## config.mk

```make
export PLATFORM = ihp-sg13g2
export DESIGN_NAME = uart_tx_arbiter
export DESIGN_NICKNAME = d
export VERILOG_FILES = /design/src/rtl/uart_tx_arbiter.sv
export SDC_FILE = /design/constraint.sdc
export NUM_CORES = 1
export LEC_CHECK = 0
export ABC_AREA = 1
export CAP_MARGIN = 20
export CORE_ASPECT_RATIO = 1.2
export CORE_MARGIN = 20
export CORE_UTILIZATION = 40
export CTS_CLUSTER_SIZE = 6
export DETAILED_ROUTE_END_ITERATION = 6
export DONT_BUFFER_PORTS = 1
export MAX_ROUTING_LAYER = Metal4
export PLACE_DENSITY = 0.58
export SLEW_MARGIN = 10
export SYNTH_ARGS = -nofsm -noshare
export SYNTH_HDL_FRONTEND = slang
export SYNTH_SLANG_ARGS = --single-unit
```

## constraint.sdc

```tcl
create_clock -name i_clk -period 1.6 [get_ports i_clk]
set_clock_uncertainty 0.15 [all_clocks]
set_input_delay 0.32 -clock i_clk [delete_from_list [all_inputs] [get_ports i_clk]]
set_output_delay 0.32 -clock i_clk [all_outputs]
set_load 0.02 [all_outputs]
```

## src/rtl/uart_tx_arbiter.sv

```systemverilog
// Round-robin arbiter sharing one uart_tx among NUM_REQ byte producers.
// Optional message lock is enabled by defining UART_ARB_LOCK_EN.
module uart_tx_arbiter #(
  parameter int NUM_REQ     = 4,
  parameter int ACK_TIMEOUT = 16
) (
  input  logic                   i_clk,
  input  logic                   i_rst,
  input  logic [NUM_REQ-1:0]     i_req_valid,
  input  logic [8*NUM_REQ-1:0]   i_req_data,
  input  logic [NUM_REQ-1:0]     i_req_last,
  output logic [NUM_REQ-1:0]     o_req_ready,
  input  logic                   i_tx_busy,
  output logic                   o_tx_start,
  output logic [7:0]             o_tx_data,
  output logic [2:0]             o_grant_id,
  output logic                   o_active,
  output logic                   o_err_timeout
);

  localparam int CW = $clog2(ACK_TIMEOUT + 1);
  localparam logic [CW-1:0] CNT_LAST = CW'(ACK_TIMEOUT - 1);

  typedef enum logic [1:0] {
    S_IDLE      = 2'd0,
    S_START     = 2'd1,
    S_WAIT_ACK  = 2'd2,
    S_WAIT_DONE = 2'd3
  } state_t;

  state_t          r_state;
  state_t          w_state_nxt;
  logic [2:0]      r_rr_ptr;
  logic [CW-1:0]   r_cnt;
  logic            r_tx_start;
  logic [7:0]      r_tx_data;
  logic [2:0]      r_grant_id;
  logic            r_active;

  logic [7:0]      w_elig8;
  logic [7:0]      w_bytes [8];
  logic            w_found;
  logic [2:0]      w_winner;
  logic            w_grant;
  logic            w_timeout;

  // Wrap a scan position back into 0..NUM_REQ-1.
  function automatic logic [2:0] f_wrap(input logic [3:0] sum);
    if (sum >= 4'(NUM_REQ)) begin
      return 3'(sum - 4'(NUM_REQ));
    end else begin
      return sum[2:0];
    end
  endfunction

  for (genvar g = 0; g < 8; g++) begin : g_bytes
    if (g < NUM_REQ) begin : g_used
      assign w_bytes[g] = i_req_data[8*g +: 8];
    end else begin : g_pad
      assign w_bytes[g] = 8'd0;
    end
  end

`ifdef UART_ARB_LOCK_EN
  logic       r_locked;
  logic [2:0] r_lock_id;
  logic [7:0] w_last8;

  assign w_last8 = 8'(i_req_last);

  // While a message is in progress only its owner is eligible.
  always_comb begin
    w_elig8 = 8'(i_req_valid);
    if (r_locked) begin
      w_elig8 = 8'(i_req_valid) & (8'd1 << r_lock_id);
    end else begin
      w_elig8 = 8'(i_req_valid);
    end
  end

  // Lock follows the last-byte flag of each accepted byte; a timeout frees it.
  always_ff @(posedge i_clk) begin
    if (i_rst) begin
      r_locked  <= 1'b0;
      r_lock_id <= 3'd0;
    end else if (w_grant) begin
      r_locked  <= ~w_last8[w_winner];
      r_lock_id <= w_winner;
    end else if (w_timeout) begin
      r_locked  <= 1'b0;
    end
  end
`else
  logic w_unused_last;

  assign w_elig8       = 8'(i_req_valid);
  assign w_unused_last = ^i_req_last;
`endif

  // Round-robin scan starting just after the previous winner.
  always_comb begin
    logic [2:0] v_idx;
    v_idx    = 3'd0;
    w_found  = 1'b0;
    w_winner = 3'd0;
    for (int k = 1; k <= NUM_REQ; k++) begin
      v_idx = f_wrap({1'b0, r_rr_ptr} + 4'(k));
      if (!w_found && w_elig8[v_idx]) begin
        w_found  = 1'b1;
        w_winner = v_idx;
      end else begin
        w_found  = w_found;
      end
    end
  end

  // Next-state logic; the grant is suppressed during reset so no byte is lost.
  always_comb begin
    w_state_nxt = r_state;
    w_grant     = 1'b0;
    w_timeout   = 1'b0;
    case (r_state)
      S_IDLE: begin
        if (!i_tx_busy && w_found && !i_rst) begin
          w_grant     = 1'b1;
          w_state_nxt = S_START;
        end else begin
          w_state_nxt = S_IDLE;
        end
      end
      S_START: begin
        w_state_nxt = S_WAIT_ACK;
      end
      S_WAIT_ACK: begin
        if (i_tx_busy) begin
          w_state_nxt = S_WAIT_DONE;
        end else if (r_cnt == CNT_LAST) begin
          w_timeout   = ~i_rst;
          w_state_nxt = S_IDLE;
        end else begin
          w_state_nxt = S_WAIT_ACK;
        end
      end
      S_WAIT_DONE: begin
        if (!i_tx_busy) begin
          w_state_nxt = S_IDLE;
        end else begin
          w_state_nxt = S_WAIT_DONE;
        end
      end
      default: begin
        w_state_nxt = S_IDLE;
      end
    endcase
  end

  // One-hot accept strobe for the winner in the grant cycle.
  always_comb begin
    o_req_ready = '0;
    for (int i = 0; i < NUM_REQ; i++) begin
      if (w_grant && (w_winner == 3'(i))) begin
        o_req_ready[i] = 1'b1;
      end else begin
        o_req_ready[i] = 1'b0;
      end
    end
  end

  // State, pointer, captured byte and registered handshake outputs.
  always_ff @(posedge i_clk) begin
    if (i_rst) begin
      r_state    <= S_IDLE;
      r_rr_ptr   <= 3'(NUM_REQ - 1);
      r_cnt      <= '0;
      r_tx_start <= 1'b0;
      r_tx_data  <= 8'd0;
      r_grant_id <= 3'd0;
      r_active   <= 1'b0;
    end else begin
      r_state    <= w_state_nxt;
      r_tx_start <= (w_state_nxt == S_START);
      r_active   <= (w_state_nxt != S_IDLE);
      if (w_grant) begin
        r_tx_data  <= w_bytes[w_winner];
        r_grant_id <= w_winner;
        r_rr_ptr   <= w_winner;
      end
      if (r_state == S_START) begin
        r_cnt <= '0;
      end else if ((r_state == S_WAIT_ACK) && !i_tx_busy) begin
        r_cnt <= r_cnt + CW'(1);
      end
    end
  end

  assign o_tx_start    = r_tx_start;
  assign o_tx_data     = r_tx_data;
  assign o_grant_id    = r_grant_id;
  assign o_active      = r_active;
  assign o_err_timeout = w_timeout;

endmodule

```

==> results of run 1 <==
==> cells in the mapped netlist <==
master	n
nand3_1	27
buf_1	2
xnor2_1	1
nor2b_1	18
nand2b_1	1
tielo	1
nand3b_1	1
inv_4	2
buf_4	2
buf_8	1
nand2_2	5
nor4_1	1
nor3_1	6
xor2_1	1
nor2_1	25
o21ai_1	7
tiehi	1
inv_1	15
dfrbpq_1	21
buf_2	2
nand2_1	42
a21oi_1	18
nor2_2	5
==> where the power goes <==
group	internal, mW	switching [mW]	total, mW
Sequential	0.779	0.0483	0.827
Combinational	0.345	0.370	0.715
Clock	0.121	0.122	0.243
==> cells by family (layout without fill, tap and decap cells) <==
family,after synthesis,count (layout),share of synthesized area (%)
AOI/OAI and AO/OA,25,25,8.80
xor gates and xnor gates,2,2,1.13
buffers and inverters,24,73,7.32
DFF,21,21,39.9
other,2,22,0.563
and+or+nand+nor,131,131,42.3
==> layer usage <==
| metal | part of all wire, % | up-vias | wire length, um |
|---|---|---|---|
| Metal1 | - | 790 | - |
| Metal2 | 59 | 616 | 3530 |
| Metal3 | 39 | 32 | 2360 |
| Metal4 | 2.4 | 0 | 142 |
| Metal5 | 0 | - | 0 |
==> cell type report <==
class                           count  area (um2)  share of cell area, %
Multi-Input combinational cell    158        1470                   43.9
Sequential cell                    21        1030                   30.8
Timing Repair Buffer               48         488                   14.6
Tie cell                           22         160                   4.76
Inverter                           17         112                   3.35
Clock buffer                        5        72.6                   2.16
Clock inverter                      3        16.3                  0.487
==> flip-flops by register name, summed over array words and instances, names as in the netlist <==
signal,cells
o_tx_data,8
o_active,1
r_rr_ptr,2
o_tx_start,1
o_grant_id,2
r_state,2
r_cnt,5
==> how the worst max path moves through the flow <==
stage	startpoint	endpoint	slack, ps	cells past startpoint
3_3_place_gp	r_rr_ptr[0]	o_req_ready[2]	-20	11
3_5_place_dp	r_rr_ptr[0]	o_tx_data[6]	-60	16
6_report	r_rr_ptr[0]	o_req_ready[1]	-180	12
5_1_grt	r_rr_ptr[0]	o_req_ready[2]	-300	10
4_1_cts	r_rr_ptr[0]	o_req_ready[3]	-160	11
2_1_floorplan	i_req_valid[0]	o_req_ready[2]	-10	12
==> through the flow <==
stage	area, um2	power (mW)
6_report	3350	1.78
5_1_grt	3350	1.89
4_1_cts	3300	1.73
3_5_place_dp	2950	1.36
3_3_place_gp	2950	1.34
2_1_floorplan	2740	1.19
==> cells in the final DEF (no fill, tap or decap), types with 2 or more instances in the layout <==
cell type and n:
nor2_2 13, inv_1 17, nor2_1 17, dfrbpq_2 2, tiehi 21, nand3_1 27
nor2b_2 3, dfrbpq_1 19, nand2_1 20, buf_4 9, nand2_2 27, buf_1 35
nor2b_1 15, a21oi_1 17, buf_8 4, nor3_1 6, buf_2 4, o21ai_1 7
==> timing repair <==
item                                    4_1_cts  5_1_grt
endpoints found under the setup margin       12       18
gates resized for setup                      30       12
setup buffers                                17        4
pin swaps                                    16       16
hold buffers                                  0        0
==> impl_metrics.csv, run 1 <==
group,metric,value,unit
run_status,outcome,"finished with violations",
run_status,violations,"setup timing",
logic_synthesis,yosysSeqAreaShare,39.9,%
logic_synthesis,synth_top_area_share,39.9,%
critical_path,worst_path_max_delay_cell,"dfrbpq_2",
worst_hold_path,hold_path_depth,1,
critical_path,crit_buf_inv,5,
floorplan,nWellTaps,0,
sta,drv_fanout,0,
logic_synthesis,syn_inst,205,
critical_path,worst_setup_path_end_kind,"primary output",
logic_synthesis,synth_area_leaders,"dfrbpq_1, nand2_1, nand3_1, nor2_1, a21oi_1",
placed_design,place_congestion,0.712,
critical_path,worstReg2RegEnd,"o_tx_data[6]",
final_layout,num_antenna_cells,0,
drt,dr.pass1.iters,4,
worst_hold_path,holdPathEnd,"o_grant_id[1]",
sta,whs,23.3,ps
pwr,power.leakage,182,nW
global_route,gr-usage-all-layers,8.44,%
critical_path,r2r_cells,17,
floorplan,io_pins,61,
sta,min_period,1780,ps
clock_tree,numCtsBuffers,5,
clock_tree,htree_num_levels,2,
floorplan,core_area,6070,um2
placed_design,io_buffers,0,
global_route,antenna_found_initial,0,
clock_tree,cts_buffer_depth,2,
logic_synthesis,yosys.cell_types.count,23,
critical_path,cp-start-kind,"flop",
sta,setup_viol,12,
logic_synthesis,yosys_warnings,1,
placed_design,dp_hpwl,4710,um
final_layout,final_core_util,55.3,%
global_route,use_metal4,0,%
critical_path,crit_fanout,7,
floorplan,start_util,42.5,%
drt,drt-vias-per-instance,5.25,
run,maxCapViolCount,0,
worst_hold_path,hold_path.class,"primary input to flop",
logic_synthesis,avgSynthCellArea,12.6,um2
critical_path,r2r-start,"r_rr_ptr[0]",
pwr,powerDensity,532,nW/um2
sta,finalSetupTns,-1730,ps
floorplan,rows,22,
sta,slew_viol_final,0,
final_layout,post_route_cells_drive_above_1_share,24.5,%
final_layout,nFillCells,375,
drt,wl,6040,um
sta,slew_headroom,91.6,%
clock_tree,cts_root_buf,"buf_4",
critical_path,path_cells,"buf_8 -> inv_8 -> nand2_2 -> nand2_2 -> nand2_2 -> buf_1 -> nor2b_1 -> nand2_1 -> inv_1 -> nand2_2 -> buf_4 -> nor2_2",
placed_design,place_inst,251,
global_route,top_usage_layer,"Metal2",
critical_path,timing.reg2reg.setup_slack,-170,ps
sta,fin_crit_sh,111,%
drt,drtIter0Drc,55,
drt,route.detailed.drc,0,
sta,worst_pin_slew,210,ps
critical_path,cp.required,1130,ps
sta,final-hold-violation-count,0,
global_route,metal3_usage,8.03,%
sta,clock.fmax,563,MHz
global_route,grt_pass1_vias,1461,
worst_hold_path,min_from,"i_rst",
logic_synthesis,ys_ff_latch,21,
sta,worst_slack,-178,ps
pwr,ir_drop,0.00737,V
floorplan,die_x,113,um
clock_tree,cts_sinks,21,
drt,num_vias,1438,
global_route,grt_pass1_wl,9260,um
logic_synthesis,synthesis.area,2580,um2
logic_synthesis,synth_area_leader_cell,"dfrbpq_1",
critical_path,path_common_cell,"nand2_2",
floorplan,die_y,128,um
floorplan,die_area,14500,um2
clock_tree,clock_latency,190,ps
placed_design,pre_cts_ws,-60.1,ps
critical_path,worst_path_largest_cell_delay,210,ps
global_route,grt_overflow,0,
critical_path,path_class,"flop to primary output",
final_layout,fin_nets,316,
global_route,grt_max_degree,12,
global_route,metal2_usage,17.4,%
critical_path,cp_data_arrival_time,1310,ps
final_layout,final_cells,274,
clock_tree,path_clk_slew,40,ps
drt,ant_nets,0,
critical_path,crit_family,"simple AND/OR/NAND/NOR gates",
final_layout,syn_to_final_growth,30.0,%
sta,rsz0062_at_grt,"true",
drt,wl_per_cell,22.0,um
clock_tree,cts_tree,"built",
Power figures use the tool's default switching activity.
==> run 2: changes to the inputs <==
Settings changed: REMOVE_ABC_BUFFERS from default to 1.
==> run 2 against run 1 <==
Critical path type unchanged. Worst setup slack worse by 44 ps. Highest routed layer unchanged. Critical path depth unchanged. Clock power up 2%. Non-clock buffer count up 6. Critical endpoint is now o_req_ready[0]. The run still ends with setup timing unresolved. First-iteration DRC count up 73%. Wire length down 0.65%. Hold slack worse by 1.6 ps. Count of clock-buffer cells in the layout unchanged. Register-to-register slack better by 70 ps. Flip-flop and latch count unchanged.
==> impl_metrics.csv, run 2 (same netlist as run 1, synthesis figures left out) <==
group,metric,value,unit
floorplan,die_y,128,um
sta,whs,21.7,ps
floorplan,start_util,42.5,%
sta,drv_fanout,0,
critical_path,path_class,"flop to primary output",
placed_design,dp_hpwl,4810,um
critical_path,cp.required,1130,ps
final_layout,largest_reg_flops,8,
sta,setup_viol,12,
drt,wl,6000,um
sta,worst_slack,-222,ps
final_layout,layout_common_cells,"buf_1, nand2_1, nand3_1",
floorplan,die_x,113,um
critical_path,worstReg2RegEnd,"o_tx_data[2]",
critical_path,worst_setup_path_end_kind,"primary output",
global_route,grt_pass1_wl,9220,um
sta,final-hold-violation-count,0,
global_route,antenna_found_initial,0,
drt,wl_metal2,3350,um
final_layout,multi_input_comb_area,1460,um2
worst_hold_path,hold_path.class,"primary input to flop",
floorplan,rows,22,
critical_path,cp_data_arrival_time,1350,ps
pwr,powerDensity,534,nW/um2
worst_hold_path,min_from,"i_rst",
drt,ant_nets,0,
sta,worst_pin_slew,210,ps
critical_path,cp-start-kind,"flop",
final_layout,fin_nets,322,
sta,finalSetupTns,-1550,ps
floorplan,nWellTaps,0,
placed_design,place_inst,262,
final_layout,post_route_cells_drive_above_1_share,25.7,%
critical_path,crit_fanout,4,
sta,slew_viol_final,0,
clock_tree,cts_buffer_depth,2,
final_layout,fin_area,3550,um2
run_status,violations,"setup timing",
floorplan,core_area,6070,um2
pwr,ir_drop,0.00473,V
pwr,power.total,1.90,mW
critical_path,r2r_cells,14,
pwr,power.leakage,181,nW
clock_tree,path_clk_slew,50,ps
clock_tree,numCtsBuffers,5,
clock_tree,cts_sinks,21,
pwr,p_sw,0.559,mW
final_layout,num_antenna_cells,0,
critical_path,timing.reg2reg.setup_slack,-100,ps
critical_path,r2r-start,"r_rr_ptr[0]",
worst_hold_path,holdPathEnd,"o_grant_id[1]",
pwr,swShare,29.4,%
drt,route.detailed.drc,0,
drt,dr.pass1.iters,4,
drt,route.metal4.wl,156,um
sta,clock.fmax,549,MHz
clock_tree,cts_tree,"built",
pwr,pwr-share-clk,13.1,%
global_route,grt_overflow,0,
worst_hold_path,hold_path_depth,1,
final_layout,syn_to_final_growth,37.9,%
sta,fin_crit_sh,114,%
run_status,outcome,"finished with violations",
final_layout,nFillCells,338,
drt,dr_wl_metal3,2490,um
clock_tree,clock_latency,190,ps
drt,drt-vias-per-instance,5.13,
placed_design,place_congestion,0.755,
sta,min_period,1820,ps
placed_design,pre_cts_ws,-131,ps
pwr,power_frac_comb,43.4,%
floorplan,die_area,14500,um2
drt,wl_per_cell,21.4,um
global_route,gr-usage-all-layers,8.12,%
floorplan,io_pins,61,
global_route,grt_max_degree,12,
final_layout,final_core_util,58.6,%
clock_tree,cts_hold_buffers,0,
drt,drtIter0Drc,95,
placed_design,io_buffers,0,
run,maxCapViolCount,0,
final_layout,seq_area,1030,um2
drt,num_vias,1435,
final_layout,layout_commonest_cell,"buf_1",
clock_tree,htree_num_levels,2,
sta,slew_headroom,91.6,%
final_layout,final_cells,280,
global_route,grt_pass1_vias,1511,
clock_tree,cts_root_buf,"buf_4",
sta,rsz0062_at_grt,"true",
pwr,intPower,1.34,mW
pwr,p_seq_share,43.5,%
placed_design,dpl_cell_area,3030,um2
[run 2: cell types whose count changed in the layout (fill, tap and decap cells not counted), sizes merged]
cell / delta
buf: +6
[run 2: how the worst max path moves through the flow]
stage                startpoint             end  slack [ps]  cells past startpoint
finish              r_rr_ptr[0]  o_req_ready[0]        -220                     12
global placement    r_rr_ptr[0]   o_grant_id[1]         -90                     16
CTS                 r_rr_ptr[0]  o_req_ready[3]        -220                     10
global route        r_rr_ptr[0]  o_req_ready[0]        -360                     12
detailed placement  r_rr_ptr[0]   o_grant_id[1]        -130                     16
floorplan           r_rr_ptr[0]  o_req_ready[1]        -160                      9
[run 2: power by group through the flow]
stage | clock [mW] | combinational [mW] | sequential, mW
floorplan | 0 | 0.324 | 0.827
detailed placement | 0 | 0.552 | 0.835
finish | 0.249 | 0.824 | 0.825
CTS | 0.253 | 0.730 | 0.827
global placement | 0 | 0.535 | 0.834
global route | 0.273 | 0.898 | 0.830
[run 2: routing by layer]
layer   up-vias  GRT usage, %  share of wire, %
Metal4        0         0.135               2.6
Metal5        -             -                 0
Metal3       32          8.79                42
Metal1      801             -                 -
Metal2      602          15.2                56
[run 2: layout make-up]
type / count / area share (%)
Multi-Input combinational cell: 158 / 41.1
Sequential cell: 21 / 29.0
Timing Repair Buffer: 54 / 20.0
Tie cell: 22 / 4.49
Inverter: 17 / 2.96
Clock buffer: 5 / 2.04
Clock inverter: 3 / 0.459
[run 2: repair_timing]
item                       4_1_cts  5_1_grt
gates resized for setup         38       20
setup endpoints to repair       18       18
setup buffers                   19        4
pin swaps                       20       27
[run 2: critical path, cell delays in order (launching register included)]
cell      delay [ps]
dfrbpq_2         200
buf_8             80
xnor2_1          150
nand2_2           70
buf_1             80
buf_1             60
nand3_1          100
nor2_2           100
inv_1             50
nand2_2           50
nand2_2           70
nor2_2            50
buf_2            100
==> run 3: changes to the inputs <==
Settings changed: ABC_AREA 1 to default, PLACE_DENSITY 0.58 to 0.59.
==> run 3 against run 2 <==
Global-route usage down 0.84 points. Register-to-register slack better by 200 ps. Largest cell class unchanged. Flip-flop and latch count unchanged. Combinational power down 81%. Fmax up 19%. The run now ends clean. Core utilization down 8.6 points. Cell area down 21%.
==> impl_metrics.csv, run 3 <==
group,metric,value,unit
run_status,outcome,"finished clean",
logic_synthesis,ys_ff_latch,21,
critical_path,crit_fanout,5,
global_route,grt_pass1_wl,7780,um
final_layout,layout_commonest_cell,"inv_1",
logic_synthesis,yosys-top-cells-count,"inv_1, dfrbpq_1, a21oi_1, o21ai_1",
placed_design,dp_hpwl,4210,um
sta,slew_headroom,90.5,%
floorplan,rows,21,
final_layout,post_route_cells_drive_above_1_share,10.4,%
sta,fin_crit_sh,95.7,%
logic_synthesis,synth_top_area_share,42.3,%
sta,setup_viol,0,
sta,final-hold-violation-count,0,
drt,num_vias,1198,
sta,drv_fanout,0,
critical_path,r2r-start,"r_rr_ptr[1]",
worst_hold_path,hold_path.class,"primary input to flop",
placed_design,place_inst,188,
placed_design,io_buffers,0,
clock_tree,cts_hold_buffers,0,
floorplan,die_area,13900,um2
critical_path,cp_data_arrival_time,1060,ps
drt,drt-vias-per-instance,5.68,
global_route,gr-usage-all-layers,7.27,%
critical_path,worst_setup_path_end_kind,"primary output",
placed_design,dpl_cell_area,2580,um2
critical_path,r2r_cells,9,
logic_synthesis,yosysMostFrequentCell,"inv_1",
final_layout,largest_reg_flops,8,
floorplan,core_area,5600,um2
global_route,antenna_found_initial,0,
pwr,power.leakage,186,nW
clock_tree,cts_buffer_depth,2,
drt,dr.pass1.iters,4,
clock_tree,cts_sinks,21,
logic_synthesis,syn_inst,163,
floorplan,start_util,43.4,%
placed_design,place_congestion,0.696,
logic_synthesis,synthFlopType,"dfrbpq_1",
critical_path,worst_path_largest_cell_delay,200,ps
clock_tree,clock_latency,190,ps
final_layout,final_cells,211,
critical_path,crit_family,"buffers and inverters",
critical_path,path_common_cell,"buf_1",
floorplan,io_pins,61,
drt,route.detailed.drc,0,
floorplan,die_y,125,um
sta,worst_pin_slew,237,ps
critical_path,path_class,"flop to primary output",
logic_synthesis,synth_area_leader_cell,"dfrbpq_1",
drt,ant_nets,0,
global_route,top_usage_layer,"Metal2",
sta,slew_viol_final,0,
sta,worst_slack,69.2,ps
final_layout,fin_area,2800,um2
clock_tree,numCtsBuffers,5,
critical_path,crit_buf_inv,4,
critical_path,cp_num_cells,7,
critical_path,setup.worst_path.start,"r_rr_ptr[1]",
pwr,ir_drop,0.00710,V
drt,drtIter0Drc,83,
final_layout,syn_to_final_growth,15.1,%
clock_tree,cts_root_buf,"buf_4",
floorplan,nWellTaps,0,
logic_synthesis,yosysSeqAreaShare,42.3,%
critical_path,worst_path_max_delay_cell,"dfrbpq_2",
logic_synthesis,synth_area_leaders,"dfrbpq_1, a21oi_1, mux2_1, o21ai_1, a221oi_1",
global_route,grt_max_degree,14,
final_layout,num_antenna_cells,0,
worst_hold_path,min_from,"i_rst",
worst_hold_path,hold_path_depth,1,
final_layout,layout_common_cells,"inv_1, tiehi, buf_1",
final_layout,fin_nets,253,
global_route,metal3_usage,7.37,%
clock_tree,path_clk_slew,50,ps
final_layout,final_core_util,50.0,%
global_route,grt_pass1_vias,1165,
logic_synthesis,synthesis.area,2430,um2
floorplan,die_x,111,um
pwr,powerDensity,420,nW/um2
logic_synthesis,yosys_warnings,1,
logic_synthesis,yosys.cell_types.count,33,
critical_path,cp.required,1130,ps
sta,rsz0062_at_grt,"true",
global_route,metal2_usage,14.4,%
sta,clock.fmax,653,MHz
logic_synthesis,avgSynthCellArea,14.9,um2
placed_design,pre_cts_ws,46.4,ps
global_route,grt_overflow,0,
global_route,use_metal4,0,%
critical_path,path_cells,"buf_1 -> buf_1 -> inv_1 -> a21o_1 -> a21oi_2 -> nor2b_1 -> buf_2",
clock_tree,htree_num_levels,2,
run,maxCapViolCount,0,
sta,min_period,1530,ps
critical_path,cp-start-kind,"flop",
drt,wl_per_cell,24.9,um
pwr,power.total,1.18,mW
clock_tree,cts_tree,"built",
drt,wl,5250,um
## run 3: changes by cell type after synthesis, sizes merged, moves of 8 or more
cell / previous run / this run
nand2: 47 / 11
nand3: 27 / 2
nor2: 30 / 6
nor2b: 18 / 6
a221oi: 0 / 9
nand2b: 1 / 10
inv: 17 / 25
mux2: 0 / 8
o21ai: 7 / 15
## run 3: power breakdown
group / internal (mW) / switching (mW) / total, mW
clock: 0.121 / 0.126 / 0.247
combinational: 0.0761 / 0.0802 / 0.156
sequential: 0.744 / 0.0292 / 0.773
## run 3: repair_timing
item,CTS,global route
resized for setup,3,3
setup buffers,2,13
setup endpoints to repair,2,4
pin swaps,1,5
## run 3: cell type report
class / count / area, um2
Fill cell: 330 / 2800
Multi-Input combinational cell: 106 / 1120
Sequential cell: 21 / 1030
Timing Repair Buffer: 29 / 250
Tie cell: 22 / 160
Inverter: 25 / 142
Clock buffer: 5 / 72.6
Clock inverter: 3 / 16.3
## run 3: layer usage
| metal | wire length (um) | part of all wire [%] |
|---|---|---|
| Metal2 | 2990 | 57 |
| Metal3 | 2140 | 41 |
| Metal4 | 122 | 2.3 |
| Metal5 | 0 | 0 |
## run 3: cell families after synthesis
family                 after synthesis  synth area share [%]
multiplexers                         8                  5.97
flip-flops                          21                  42.3
XOR/XNOR                             2                  1.19
AO/OA/AOI/OAI                       46                  19.8
AND/OR/NAND/NOR                     50                  19.1
buffers and inverters               34                  11.0
other                                2                 0.597
## run 3: per-stage QoR
step / TNS [ps] / hold slack (ps)
3_3_place_gp: 0 / 180
6_report: 0 / 26.6
5_1_grt: -21.4 / 13.7
3_5_place_dp: 0 / 178
4_1_cts: 0 / 26.8
2_1_floorplan: -8730 / 161
## run 3: final timing paths
check	to	slack, ps
worst max-delay path	o_req_ready[1]	70
worst min-delay path	r_cnt[0]	30
worst max register to register	o_tx_data[5]	100
worst min register to register	r_cnt[3]	190
